<file path="config.mk">
export PLATFORM = asap7
export DESIGN_NAME = fifo_reader_flat
export DESIGN_NICKNAME = d
export VERILOG_FILES = /design/src/rtl/fifo_reader_if.sv /design/src/rtl/fifo_reader.sv /design/src/flat_wrapper.sv
export SDC_FILE = /design/constraint.sdc
export NUM_CORES = 1
export LEC_CHECK = 0
export ABC_AREA = 1
export BUFFER_PORTS_ARGS = -buffer_cell BUFx3_ASAP7_75t_R
export CORE_ASPECT_RATIO = 2
export CORE_UTILIZATION = 59
export CORNER = WC
export DETAILED_ROUTE_END_ITERATION = 16
export GPL_ROUTABILITY_DRIVEN = 0
export PLACE_DENSITY_LB_ADDON = 0.12
export SKIP_LAST_GASP = 1
export SYNTH_ARGS = -nofsm -noshare
export SYNTH_HDL_FRONTEND = slang
export SYNTH_SLANG_ARGS = --single-unit
</file>
<file path="constraint.sdc">
# times in ps, capacitances in fF
create_clock -name i_clk -period 890 [get_ports i_clk]
set_clock_uncertainty 20 [all_clocks]
set_input_delay 178 -clock i_clk [delete_from_list [all_inputs] [get_ports i_clk]]
set_output_delay 178 -clock i_clk [all_outputs]
set_load 2 [all_outputs]
</file>
<file path="src/rtl/fifo_reader_if.sv">
// -----------------------------------------------------------------------------
// fifo_reader_if
//
// Bundle of the read-side FIFO signals shared between the read controller,
// the write-pointer logic, the synchronous FIFO memory and the output sink.
//
// Parameters
//   ADDR_WIDTH : memory address bits (depth = 2**ADDR_WIDTH)
//   DATA_WIDTH : word width
//
// Signals
//   wr_ptr    : write pointer from the writer (ADDR_WIDTH+1 bits, MSB = wrap)
//   rd_ptr    : read pointer, next word to fetch
//   mem_addr  : memory read address (low bits of rd_ptr)
//   mem_rd    : memory read strobe
//   mem_rdata : memory read data, valid the cycle after mem_rd
//   m_data    : output stream word (buffer head)
//   m_valid   : output stream valid
//   m_ready   : output stream ready from the sink
//   empty     : no unfetched words
//   level     : wr_ptr - rd_ptr (unfetched word count)
//   overrun   : sticky writer-overrun flag (FIFO_READER_OVERRUN_CHECK_EN only)
//
// Modports
//   master : the read controller
//   slave  : the environment (writer, memory, sink)
// -----------------------------------------------------------------------------
interface fifo_reader_if #(
   parameter int ADDR_WIDTH = 3,
   parameter int DATA_WIDTH = 8
);
   logic [ADDR_WIDTH:0]   wr_ptr;
   logic [ADDR_WIDTH:0]   rd_ptr;
   logic [ADDR_WIDTH-1:0] mem_addr;
   logic                  mem_rd;
   logic [DATA_WIDTH-1:0] mem_rdata;
   logic [DATA_WIDTH-1:0] m_data;
   logic                  m_valid;
   logic                  m_ready;
   logic                  empty;
   logic [ADDR_WIDTH:0]   level;

`ifdef FIFO_READER_OVERRUN_CHECK_EN
   logic                  overrun;

   modport master (
      input  wr_ptr, mem_rdata, m_ready,
      output rd_ptr, mem_addr, mem_rd, m_data, m_valid, empty, level, overrun
   );

   modport slave (
      output wr_ptr, mem_rdata, m_ready,
      input  rd_ptr, mem_addr, mem_rd, m_data, m_valid, empty, level, overrun
   );
`else
   modport master (
      input  wr_ptr, mem_rdata, m_ready,
      output rd_ptr, mem_addr, mem_rd, m_data, m_valid, empty, level
   );

   modport slave (
      output wr_ptr, mem_rdata, m_ready,
      input  rd_ptr, mem_addr, mem_rd, m_data, m_valid, empty, level
   );
`endif

endinterface

</file>
<file path="src/rtl/fifo_reader.sv">
// -----------------------------------------------------------------------------
// fifo_reader
//
// Read-side controller of a FIFO. Owns the read pointer, detects available
// data by comparing against the writer's pointer, fetches words from a
// synchronous (one-cycle latency) memory and presents them on a valid/ready
// stream through a two-entry output buffer. With a never-stalling sink it
// sustains one word per cycle.
//
// Ports
//   i_clk   : clock (single domain)
//   i_reset : synchronous, active-high reset
//   bus     : fifo_reader_if.master (pointers, memory read port, output stream,
//             empty/level status)
//
// Configuration macro
//   FIFO_READER_OVERRUN_CHECK_EN : when defined, drives bus.overrun, a sticky
//                                  flag set whenever level exceeds the depth.
//
// Output buffer states
//   state     | meaning
//   ----------+--------------------------------------------
//   BUF_EMPTY | no buffered word, m_valid low
//   BUF_ONE   | head slot holds the next output word
//   BUF_TWO   | head and tail slots both hold words
// -----------------------------------------------------------------------------
module fifo_reader #(
   parameter int ADDR_WIDTH = 3,
   parameter int DATA_WIDTH = 8
) (
   input  logic             i_clk,
   input  logic             i_reset,
   fifo_reader_if.master    bus
);

   localparam logic [ADDR_WIDTH:0] LP_PTR_ONE = {{ADDR_WIDTH{1'b0}}, 1'b1};
   localparam logic [ADDR_WIDTH:0] LP_DEPTH   = {1'b1, {ADDR_WIDTH{1'b0}}};

   typedef enum logic [1:0] {
      BUF_EMPTY = 2'd0,
      BUF_ONE   = 2'd1,
      BUF_TWO   = 2'd2
   } buf_state_t;

   buf_state_t            r_state;
   logic [ADDR_WIDTH:0]   r_rd_ptr;
   logic                  r_inflight;
   logic                  r_m_valid;
   logic [DATA_WIDTH-1:0] r_head;
   logic [DATA_WIDTH-1:0] r_tail;

   logic                  w_empty;
   logic [ADDR_WIDTH:0]   w_level;
   logic                  w_pop;
   logic                  w_capture;
   logic                  w_fetch;
   logic [1:0]            w_buf_cnt;
   logic [2:0]            w_committed;

   // ---------------------------------------------------------------------------
   // Status: modulo pointer difference stays correct across the wrap.
   // ---------------------------------------------------------------------------
   assign w_empty = (bus.wr_ptr == r_rd_ptr);
   assign w_level = bus.wr_ptr - r_rd_ptr;

   assign w_pop     = r_m_valid & bus.m_ready;
   assign w_capture = r_inflight;

   assign w_buf_cnt = (r_state == BUF_TWO) ? 2'd2 :
                      (r_state == BUF_ONE) ? 2'd1 : 2'd0;

   // Slots that will be occupied after this edge if no new read is issued:
   // current fill plus the word returning from memory, minus the word leaving.
   // A pop only happens with a non-empty buffer, so this never underflows.
   assign w_committed = {1'b0, w_buf_cnt} + {2'b00, r_inflight} - {2'b00, w_pop};

   // A new fetch is allowed only if its returning word is guaranteed a slot.
   assign w_fetch = !i_reset && !w_empty && (w_committed < 3'd2);

   // ---------------------------------------------------------------------------
   // Read pointer and in-flight tracking
   // ---------------------------------------------------------------------------
   always_ff @(posedge i_clk) begin
      if (i_reset) begin
         r_rd_ptr   <= '0;
         r_inflight <= 1'b0;
      end else begin
         if (w_fetch) begin
            r_rd_ptr <= r_rd_ptr + LP_PTR_ONE;
         end
         // Clearing on reset drops any read still returning from memory.
         r_inflight <= w_fetch;
      end
   end

   // ---------------------------------------------------------------------------
   // Output buffer FSM. The head slot drives m_data directly so the word is
   // stable while the sink stalls; the tail slot only fills when the head is
   // occupied and not leaving.
   // ---------------------------------------------------------------------------
   always_ff @(posedge i_clk) begin
      if (i_reset) begin
         r_state   <= BUF_EMPTY;
         r_m_valid <= 1'b0;
         r_head    <= '0;
         r_tail    <= '0;
      end else begin
         unique case (r_state)
            BUF_EMPTY: begin
               if (w_capture) begin
                  r_head    <= bus.mem_rdata;
                  r_state   <= BUF_ONE;
                  r_m_valid <= 1'b1;
               end
            end

            BUF_ONE: begin
               if (w_capture && w_pop) begin
                  // head leaves and the returning word takes its place
                  r_head <= bus.mem_rdata;
               end else if (w_capture) begin
                  r_tail  <= bus.mem_rdata;
                  r_state <= BUF_TWO;
               end else if (w_pop) begin
                  r_state   <= BUF_EMPTY;
                  r_m_valid <= 1'b0;
               end
            end

            BUF_TWO: begin
               if (w_pop) begin
                  r_head <= r_tail;
                  if (w_capture) begin
                     r_tail <= bus.mem_rdata;
                  end else begin
                     r_state <= BUF_ONE;
                  end
               end
            end

            default: begin
               r_state   <= BUF_EMPTY;
               r_m_valid <= 1'b0;
            end
         endcase
      end
   end

   // The fetch credit must make a capture into a full, stalled buffer impossible.
   property p_no_capture_into_full;
      @(posedge i_clk) disable iff (i_reset)
         (r_state == BUF_TWO) |-> !(w_capture && !w_pop);
   endproperty
   a_no_capture_into_full : assert property (p_no_capture_into_full);

   // ---------------------------------------------------------------------------
   // Optional sticky writer-overrun flag
   // ---------------------------------------------------------------------------
`ifdef FIFO_READER_OVERRUN_CHECK_EN
   logic r_overrun;

   always_ff @(posedge i_clk) begin
      if (i_reset) begin
         r_overrun <= 1'b0;
      end else if (w_level > LP_DEPTH) begin
         r_overrun <= 1'b1;
      end
   end

   assign bus.overrun = r_overrun;
`endif

   // ---------------------------------------------------------------------------
   // Outputs
   // ---------------------------------------------------------------------------
   assign bus.rd_ptr   = r_rd_ptr;
   assign bus.mem_addr = r_rd_ptr[ADDR_WIDTH-1:0];
   assign bus.mem_rd   = w_fetch;
   assign bus.m_data   = r_head;
   assign bus.m_valid  = r_m_valid;
   assign bus.empty    = w_empty;
   assign bus.level    = w_level;

endmodule

</file>
<file path="src/flat_wrapper.sv">
// flat-port wrapper written by rule: the top's interface ports become plain ports
module fifo_reader_flat 
#(
   parameter int ADDR_WIDTH = 3,
   parameter int DATA_WIDTH = 8
)
  (i_clk, i_reset, bus_wr_ptr, bus_mem_rdata, bus_m_ready, bus_rd_ptr, bus_mem_addr, bus_mem_rd, bus_m_data, bus_m_valid, bus_empty, bus_level);
  fifo_reader_if #(.ADDR_WIDTH(ADDR_WIDTH), .DATA_WIDTH(DATA_WIDTH)) bus_i ();
  input  logic i_clk;
  input  logic i_reset;
  input wire logic [$bits(bus_i.wr_ptr)-1:0] bus_wr_ptr;
  input wire logic [$bits(bus_i.mem_rdata)-1:0] bus_mem_rdata;
  input wire logic [$bits(bus_i.m_ready)-1:0] bus_m_ready;
  output wire logic [$bits(bus_i.rd_ptr)-1:0] bus_rd_ptr;
  output wire logic [$bits(bus_i.mem_addr)-1:0] bus_mem_addr;
  output wire logic [$bits(bus_i.mem_rd)-1:0] bus_mem_rd;
  output wire logic [$bits(bus_i.m_data)-1:0] bus_m_data;
  output wire logic [$bits(bus_i.m_valid)-1:0] bus_m_valid;
  output wire logic [$bits(bus_i.empty)-1:0] bus_empty;
  output wire logic [$bits(bus_i.level)-1:0] bus_level;
  assign bus_i.wr_ptr = bus_wr_ptr;
  assign bus_i.mem_rdata = bus_mem_rdata;
  assign bus_i.m_ready = bus_m_ready;
  assign bus_rd_ptr = bus_i.rd_ptr;
  assign bus_mem_addr = bus_i.mem_addr;
  assign bus_mem_rd = bus_i.mem_rd;
  assign bus_m_data = bus_i.m_data;
  assign bus_m_valid = bus_i.m_valid;
  assign bus_empty = bus_i.empty;
  assign bus_level = bus_i.level;
  fifo_reader #(.ADDR_WIDTH(ADDR_WIDTH), .DATA_WIDTH(DATA_WIDTH)) u_core (.i_clk(i_clk), .i_reset(i_reset), .bus(bus_i));
endmodule
</file>
==> flow_metrics.tcl, run 1 <==
set metrics [dict create \
    netlist_instances 183 \
    avgSynthCellArea_um2 0.125 \
    dr.first_iter.drc_count 16 \
    clk_pin_slew_ps 57 \
    synth_seq_cells 24 \
    die_area_um2 69.3 \
    cts_max_path_buffers 2 \
    hold_end "u_core.bus.m_data[7]$_SDFFE_PP0P_" \
    grt_max_degree 25 \
    synthTopCellsByArea "DFFHQNx1 31%, AOI21x1 12%, NOR2x1 7.6%" \
    grt_pass1_wl_um 649 \
    via_per_inst 5.38 \
    critPathRequiredTime_ps 692 \
    syn_to_final_growth_pct 17.0 \
    hold_buffers 0 \
    cts.sinks 24 \
    timing.rr.end "u_core.r_tail[7]$_SDFFE_PP0P_" \
    placementRows 32 \
    firstDrtPassIters 4 \
    powerDensity_nw_per_um2 3220 \
    holdPathStages 2 \
    pin_count 37 \
    period_needed_ps 704 \
    max_clock_freq_ghz 1.42 \
    synth_area_leader_cell "DFFHQNx1" \
    pre_cts_slack_ps 231 \
    grt_overflow 0 \
    wirelength_um 374 \
    clock_latency_ps 70 \
    critical_path_class "flip-flop to primary output" \
    rsz0062_at_grt "false" \
    ant_nets 0 \
    slew_headroom 0.503 \
    die_w_um 6.41 \
    synth_top_area_frac 0.305 \
    io_buffer_count 36 \
    synthDistinctLibCells 24 \
    drive_gt1_frac 0.354 \
    drv_slew 0 \
    r2r_cells 6 \
    rrSetupSlack_ps 420 \
    core_um2 37.8 \
    fin_crit_sh 0.791 \
    synth_area_um2 22.9 \
    dp_hpwl_um 320 \
    fin_nets 227 \
    wl_m2_um 105 \
    start_kind "flip-flop" \
    drc_errors 0 \
    diodes 0 \
    hold_viol 0 \
    layout_setup_ws_ps 186 \
    p_leak_nw 317 \
    ir_drop_mv 1.26 \
    cts_setup_buffers 0 \
    setup_tns_ps 0 \
    cts-root-buf "BUFx2" \
    wl_m3_um 220 \
    ys_warn_count 1 \
    vias 1470 \
    grt_use_total 0.0721 \
    wl_m4_um 30 \
    ys_seq_area_frac 0.305 \
    syn_nets 199 \
    start_util 0.606 \
    hold_class "flip-flop to flip-flop" \
    arrival_ps 506 \
    run_status "completed" \
    cts_resized 0 \
    die_height_um 10.8 \
    grt_pass1_vias 1575 \
    reg2reg_from "u_core.r_state[1]$_SDFFE_PP0P_" \
    cp_max_fo 22 \
    setup_viol_count_final 0 \
    htreeDepth 1 \
    worst_slew_pin_slew_ps 159 \
    min_from "u_core.bus.m_data[7]$_SDFFE_PP0P_" \
    max-cap-violations 0 \
    routedWlPerCell_um 1.37 \
    cts_tree "built" \
    cts_made_buffers 3 \
    nFillCells 222 \
    crit_path_end_kind "primary output" \
]
-- critical path: stages, from the launching register on --
cell,delay [ps]
DFFHQNx1,114
INVx2,34
NAND2x2,80
NAND2x1,33
NOR2x1,31
NOR2x2,35
INVx2,42
NOR2x1,27
BUFx3,36
-- cells in the mapped netlist (all sizes together) --
| master | number |
|---|---|
| MAJ | 1 |
| NOR2 | 25 |
| XOR2 | 7 |
| AND3 | 1 |
| FA | 1 |
| NAND2 | 17 |
| AOI21 | 24 |
| OAI21 | 6 |
| OA21 | 11 |
| BUF | 13 |
| DFFHQN | 24 |
| NAND3 | 4 |
| INV | 25 |
| AND2 | 1 |
| AO21 | 10 |
| OR3 | 10 |
| NOR3 | 1 |
| XNOR2 | 2 |
-- worst max-delay path by stage --
stage,slack [ps],cells after the start,start,end
floorplan,306,7,bus_m_ready,bus_mem_rd
global placement,238,9,bus_m_ready,bus_mem_rd
detailed placement,231,9,bus_m_ready,bus_mem_rd
CTS,184,8,u_core.r_state[1]$_SDFFE_PP0P_,bus_mem_rd
global route,158,8,u_core.r_state[1]$_SDFFE_PP0P_,bus_mem_rd
finish,186,8,u_core.r_state[1]$_SDFFE_PP0P_,bus_mem_rd
-- cell families after synthesis --
| kind of cell | share of synthesized area |
|---|---|
| AND/OR/NAND/NOR | 0.267 |
| AO/OA/AOI/OAI | 0.240 |
| buffers and inverters | 0.110 |
| flip-flops | 0.305 |
| XOR/XNOR | 0.0630 |
| adder cells (fa/ha/maj) | 0.0146 |
-- flip-flops by register name, summed over array words and instances, names as in the netlist --
signal	cells
u_core.bus.m_data	8
u_core.bus.m_valid	1
u_core.bus.rd_ptr	4
u_core.r_inflight	1
u_core.r_state	2
u_core.r_tail	8
-- area by class of cell --
cell class	count	area (um^2)	area share
Timing Repair Buffer	36	3.15	0.117
Multi-Input combinational cell	121	13.4	0.500
Inverter	25	1.18	0.0440
Sequential cell	24	7.00	0.261
Tap cell	64	1.87	0.0696
Clock buffer	3	0.219	0.00816
-- through the flow --
step / std cells / utilization / instance area (um^2) / hold slack (ps) / power (mW)
after floorplan: 183 / - / 22.9 / 78.5 / 0.0712
after global placement: 270 / 0.704 / 26.6 / 82.5 / 0.0775
after detailed placement: 270 / 0.704 / 26.6 / 84.7 / 0.0784
after CTS: 273 / 0.709 / 26.8 / 83.6 / 0.0871
after global routing: 273 / 0.709 / 26.8 / 85.1 / 0.0898
final: 273 / 0.709 / 26.8 / 82.7 / 0.0864
-- per-layer routing --
metal  global-route usage  vias to the layer above  part of all wire
M7                      0                        -                 0
M6                      0                        0                 0
M5                 0.0296                        0             0.048
M4                 0.0235                       23             0.080
M3                  0.180                       63              0.59
M2                  0.110                      756              0.28
M1                      -                      628                 -
-- cells in the final DEF, fill, tap and decap left out, drive strengths merged --
| master | netlist | final |
|---|---|---|
| XOR2 | 7 | 7 |
| OR3 | 10 | 10 |
| NAND3 | 4 | 4 |
| AND3 | 1 | 1 |
| XNOR2 | 2 | 2 |
| MAJ | 1 | 1 |
| FA | 1 | 1 |
| OAI21 | 6 | 6 |
| BUF | 13 | 39 |
| NOR3 | 1 | 1 |
| DFFHQN | 24 | 24 |
| NAND2 | 17 | 17 |
| AO21 | 10 | 10 |
| INV | 25 | 25 |
| AND2 | 1 | 1 |
| OA21 | 11 | 11 |
| AOI21 | 24 | 24 |
| NOR2 | 25 | 25 |
-- power by group --
group          switching [mW]  internal, mW  total (mW)  leakage (nW)
clock                 0.00680       0.00274     0.00954          2.83
combinational          0.0211        0.0183      0.0396           250
sequential            0.00485        0.0323      0.0373          64.5
(Power assumes the default switching activity.)
==> run 2: changes to the inputs <==
--- a/config.mk
+++ b/config.mk
@@ -8,7 +8,7 @@
 export ABC_AREA = 1
 export BUFFER_PORTS_ARGS = -buffer_cell BUFx3_ASAP7_75t_R
 export CORE_ASPECT_RATIO = 2
-export CORE_UTILIZATION = 59
+export CORE_UTILIZATION = 50
 export CORNER = WC
 export DETAILED_ROUTE_END_ITERATION = 16
 export GPL_ROUTABILITY_DRIVEN = 0
==> constraint.sdc (replaced) <==
# times in ps, capacitances in fF
create_clock -name i_clk -period 620 [get_ports i_clk]
set_clock_uncertainty 20 [all_clocks]
set_input_delay 124 -clock i_clk [delete_from_list [all_inputs] [get_ports i_clk]]
set_output_delay 124 -clock i_clk [all_outputs]
set_load 2 [all_outputs]
==> flow_metrics.tcl, run 2 (synthesis results as in run 1) <==
set metrics [dict create \
    drive_gt1_frac 0.363 \
    vias 1459 \
    drc_errors 0 \
    placementRows 35 \
    via_per_inst 5.17 \
    grt_pass1_vias 1600 \
    period_needed_ps 587 \
    hold_viol 0 \
    layout_common_cells "36 x BUFx3, 24 x AOI21x1, 24 x DFFHQNx1" \
    crit_path_end_kind "primary output" \
    rsz0062_at_grt "false" \
    wirelength_um 385 \
    ant_nets 0 \
    p_leak_nw 322 \
    setup_viol_count_final 0 \
    fin_nets 229 \
    cp_max_fo 6 \
    layout_setup_ws_ps 32.7 \
    die_w_um 6.79 \
    pin_count 37 \
    firstDrtPassIters 4 \
    netSwitchingPower_mw 0.0484 \
    layout.cells.most_common "BUFx3" \
    wl_m4_um 28 \
    ir_drop_mv 1.69 \
    wl_m3_um 236 \
    die_height_um 11.6 \
    htreeDepth 1 \
    clock_latency_ps 75 \
    critPathRequiredTime_ps 476 \
    max-cap-violations 0 \
    critical_path_class "flip-flop to primary output" \
    drv_slew 0 \
    dp_hpwl_um 331 \
    grt_max_degree 25 \
    pre_cts_slack_ps 71.8 \
    routedWlPerCell_um 1.37 \
    cts_setup_buffers 0 \
    run_status "completed" \
    placed_area_um2 26.9 \
    diodes 0 \
    clock_power_share 0.125 \
    netSwitchingFraction 0.383 \
    hold_class "primary input to flip-flop" \
    cts-root-buf "BUFx2" \
    slew_headroom 0.529 \
    powerDensity_nw_per_um2 4640 \
    seqPwrFrac 0.423 \
    cts_tree "built" \
    die_area_um2 78.6 \
    start_util 0.510 \
    fin_crit_sh 0.947 \
    holdWs_ps 52.8 \
    total_power_mw 0.126 \
    fin_area_um2 27.2 \
    clk_pin_slew_ps 68 \
    cts_resized 0 \
    syn_to_final_growth_pct 18.7 \
    grt_pass1_wl_um 653 \
    grt_use_total 0.0646 \
    nFillCells 259 \
    cts.sinks 24 \
    dr.first_iter.drc_count 17 \
    hold_buffers 0 \
    cts_made_buffers 3 \
    io_buffer_count 36 \
    wl_m2_um 106 \
    cts_max_path_buffers 2 \
    combPwrFrac 0.453 \
    start_kind "flip-flop" \
    arrival_ps 443 \
    worst_slew_pin_slew_ps 151 \
    core_um2 44.9 \
    max_clock_freq_ghz 1.70 \
    setup_tns_ps 0 \
    grt_overflow 0 \
    p_int_mw 0.0775 \
]
-- run 2: worst max-delay path, stage by stage, from the launching register on --
cell and delay, ps:
DFFHQNx1 126, INVx4 27, NAND2x2 32, NAND2x1 23, NOR2x1 25, NOR2x2 33
INVx2 38, NOR2x1 27, BUFx3 35
-- run 2: path summary, 6_finish.rpt --
path         cells past startpoint  slack [ps]                         startpoint                           endpoint
max                              8          33     u_core.r_state[0]$_SDFFE_PP0P_                         bus_mem_rd
min                              3          53                   bus_mem_rdata[5]      u_core.r_tail[5]$_SDFFE_PP0P_
max reg2reg                      7         125     u_core.r_state[1]$_SDFFE_PP0P_      u_core.r_tail[7]$_SDFFE_PP0P_
min reg2reg                      2          81  u_core.bus.m_data[5]$_SDFFE_PP0P_  u_core.bus.m_data[5]$_SDFFE_PP0P_
-- run 2: area by class of cell --
class / instances / area [um^2] / area share
inverters: 25 / 1.18 / 0.0434
clock buffers: 3 / 0.219 / 0.00804
flip-flops and latches: 24 / 7.00 / 0.257
clock inverters: 1 / 0.0729 / 0.00268
repair buffers: 38 / 3.30 / 0.121
multi-input cells: 121 / 13.4 / 0.492
well taps: 70 / 2.04 / 0.0750
-- run 2: per-layer routing --
metal  GRT usage  share of wire
M7             0              0
M6             0              0
M5        0.0213          0.034
M4        0.0230          0.073
M3         0.164           0.61
M2        0.0942           0.28
-- run 2: per-stage QoR --
stage                      util  instances
after floorplan               -        183
after global placement    0.599        278
after detailed placement  0.599        278
after CTS                 0.606        282
after global routing      0.606        282
final                     0.606        282
-- run 2: power groups by stage --
stage / Clock [mW] / Sequential [mW] / Combinational [mW]
after floorplan: 0 / 0.0531 / 0.0490
after global placement: 0 / 0.0549 / 0.0570
after detailed placement: 0 / 0.0551 / 0.0578
after CTS: 0.0162 / 0.0535 / 0.0579
after global routing: 0.0170 / 0.0539 / 0.0602
final: 0.0157 / 0.0533 / 0.0571
==> run 3: changes to the inputs <==
--- a/config.mk
+++ b/config.mk
@@ -8,11 +8,12 @@
 export ABC_AREA = 1
 export BUFFER_PORTS_ARGS = -buffer_cell BUFx3_ASAP7_75t_R
 export CORE_ASPECT_RATIO = 2
+export CORE_MARGIN = 3
 export CORE_UTILIZATION = 50
 export CORNER = WC
 export DETAILED_ROUTE_END_ITERATION = 16
 export GPL_ROUTABILITY_DRIVEN = 0
-export PLACE_DENSITY_LB_ADDON = 0.12
+export PLACE_DENSITY = 0.89
 export SKIP_LAST_GASP = 1
 export SYNTH_ARGS = -nofsm -noshare
 export SYNTH_HDL_FRONTEND = slang
==> flow_metrics.tcl, run 3 (synthesis results as in run 1) <==
set metrics [dict create \
    use_m2 0.0503 \
    critPathRequiredTime_ps 476 \
    grt_max_degree 25 \
    syn_to_final_growth_pct 18.8 \
    final-instance-count-excl-fill 280 \
    max_clock_freq_ghz 1.69 \
    max-cap-violations 0 \
    dp_hpwl_um 379 \
    hold_viol 0 \
    placementRows 34 \
    die_area_um2 168 \
    nFillCells 239 \
    cts_resized 0 \
    top_usage_layer "M3" \
    grt_pass1_wl_um 713 \
    layout.cells.most_common "BUFx3" \
    grt_use_m3 0.0671 \
    pin_count 37 \
    grt_pass1_vias 1526 \
    grt_use_total 0.0334 \
    period_needed_ps 591 \
    holdPathStages 3 \
    drv_slew 0 \
    use_m4 0.0255 \
    arrival_ps 447 \
    cts_tree "built" \
    clock_latency_ps 76 \
    hold_buffers 0 \
    run_status "completed" \
    setup_viol_count_final 0 \
    fin_nets 229 \
    hold_class "primary input to flip-flop" \
    cp_max_fo 11 \
    cts_max_path_buffers 2 \
    drc_errors 0 \
    slowest_stage "DFFHQNx1" \
    r2r_cells 7 \
    grt_overflow 0 \
    crit_chain "INVx4 > NAND2x2 > NOR3x2 > NOR2x2 > INVx2 > NOR2x1 > BUFx3" \
    diodes 0 \
    cts.sinks 24 \
    critical_path_class "flip-flop to primary output" \
    crit_path_end_kind "primary output" \
    drive_gt1_frac 0.363 \
    dr.first_iter.drc_count 10 \
    via_per_inst 5.40 \
    ir_drop_mv 2.00 \
    place_inst 275 \
    vias 1511 \
    die_w_um 10.8 \
    clk_pin_slew_ps 68 \
    htreeDepth 1 \
    cts-root-buf "BUFx2" \
    firstDrtPassIters 2 \
    slew_headroom 0.496 \
    cts_made_buffers 3 \
    rsz0062_at_grt "false" \
    fin_crit_sh 0.954 \
    wirelength_um 440 \
    start_util 0.525 \
    worst_slew_pin_slew_ps 161 \
    die_height_um 15.6 \
    critPathMaxStageDelay_ps 117 \
    p_leak_nw 323 \
    cts_setup_buffers 0 \
    layout_common_cells "36 x BUFx3, 24 x AOI21x1, 24 x DFFHQNx1" \
    ant_nets 0 \
    io_buffer_count 36 \
    core_um2 43.6 \
    powerDensity_nw_per_um2 4690 \
    routedWlPerCell_um 1.57 \
    setup_tns_ps 0 \
    start_kind "flip-flop" \
]
run 3: cell count changes in the layout (fill, tap and decap cells not counted):
cell / change
BUFx2: -1
BUFx6f: +1
run 3: power by group:
group / total [mW] / switching (mW) / internal (mW)
clock network: 0.0160 / 0.0115 / 0.00453
registers: 0.0531 / 0.00660 / 0.0465
logic: 0.0586 / 0.0311 / 0.0273
run 3: critical path: cells and delay by family (launching register included):
kind                   cells  cell delay (ps)
AND/OR/NAND/NOR            4              149
flip-flops                 1              117
buffers and inverters      3              104
run 3: final timing paths:
kind	from	endpoint	slack, ps
hold reg to reg	u_core.bus.m_data[4]$_SDFFE_PP0P_	u_core.bus.m_data[4]$_SDFFE_PP0P_	81
setup reg to reg	u_core.r_state[0]$_SDFFE_PP0P_	u_core.r_tail[7]$_SDFFE_PP0P_	120
hold / removal	bus_mem_rdata[4]	u_core.r_tail[4]$_SDFFE_PP0P_	51
setup / recovery	u_core.r_state[0]$_SDFFE_PP0P_	bus_mem_rd	29
run 3: routing by layer:
metal	up-vias	part of all wire	wire (um)
M5	0	0.086	38
M6	0	0	0
M1	633	-	-
M7	-	0	0
M3	59	0.50	218
M2	793	0.28	122
M4	26	0.14	60
run 3: layout make-up:
class / count / area [um^2] / area share
multi-input cells: 121 / 13.4 / 0.492
flip-flops and latches: 24 / 7.00 / 0.257
repair buffers: 38 / 3.37 / 0.124
well taps: 68 / 1.98 / 0.0728
inverters: 25 / 1.18 / 0.0434
clock buffers: 3 / 0.219 / 0.00803
clock inverters: 1 / 0.0729 / 0.00268
run 3: through the flow:
step,utilization,area (um^2),hold WS [ps],total power [mW],worst slack [ps]
finish,0.624,27.2,51.0,0.128,28.5
global route,0.624,27.2,45.2,0.133,8.78
CTS,0.621,27.1,50.5,0.128,16.8
detailed placement,0.614,26.8,83.5,0.113,68.2
global placement,0.614,26.8,82.6,0.112,73.2
floorplan,-,22.9,78.5,0.102,144
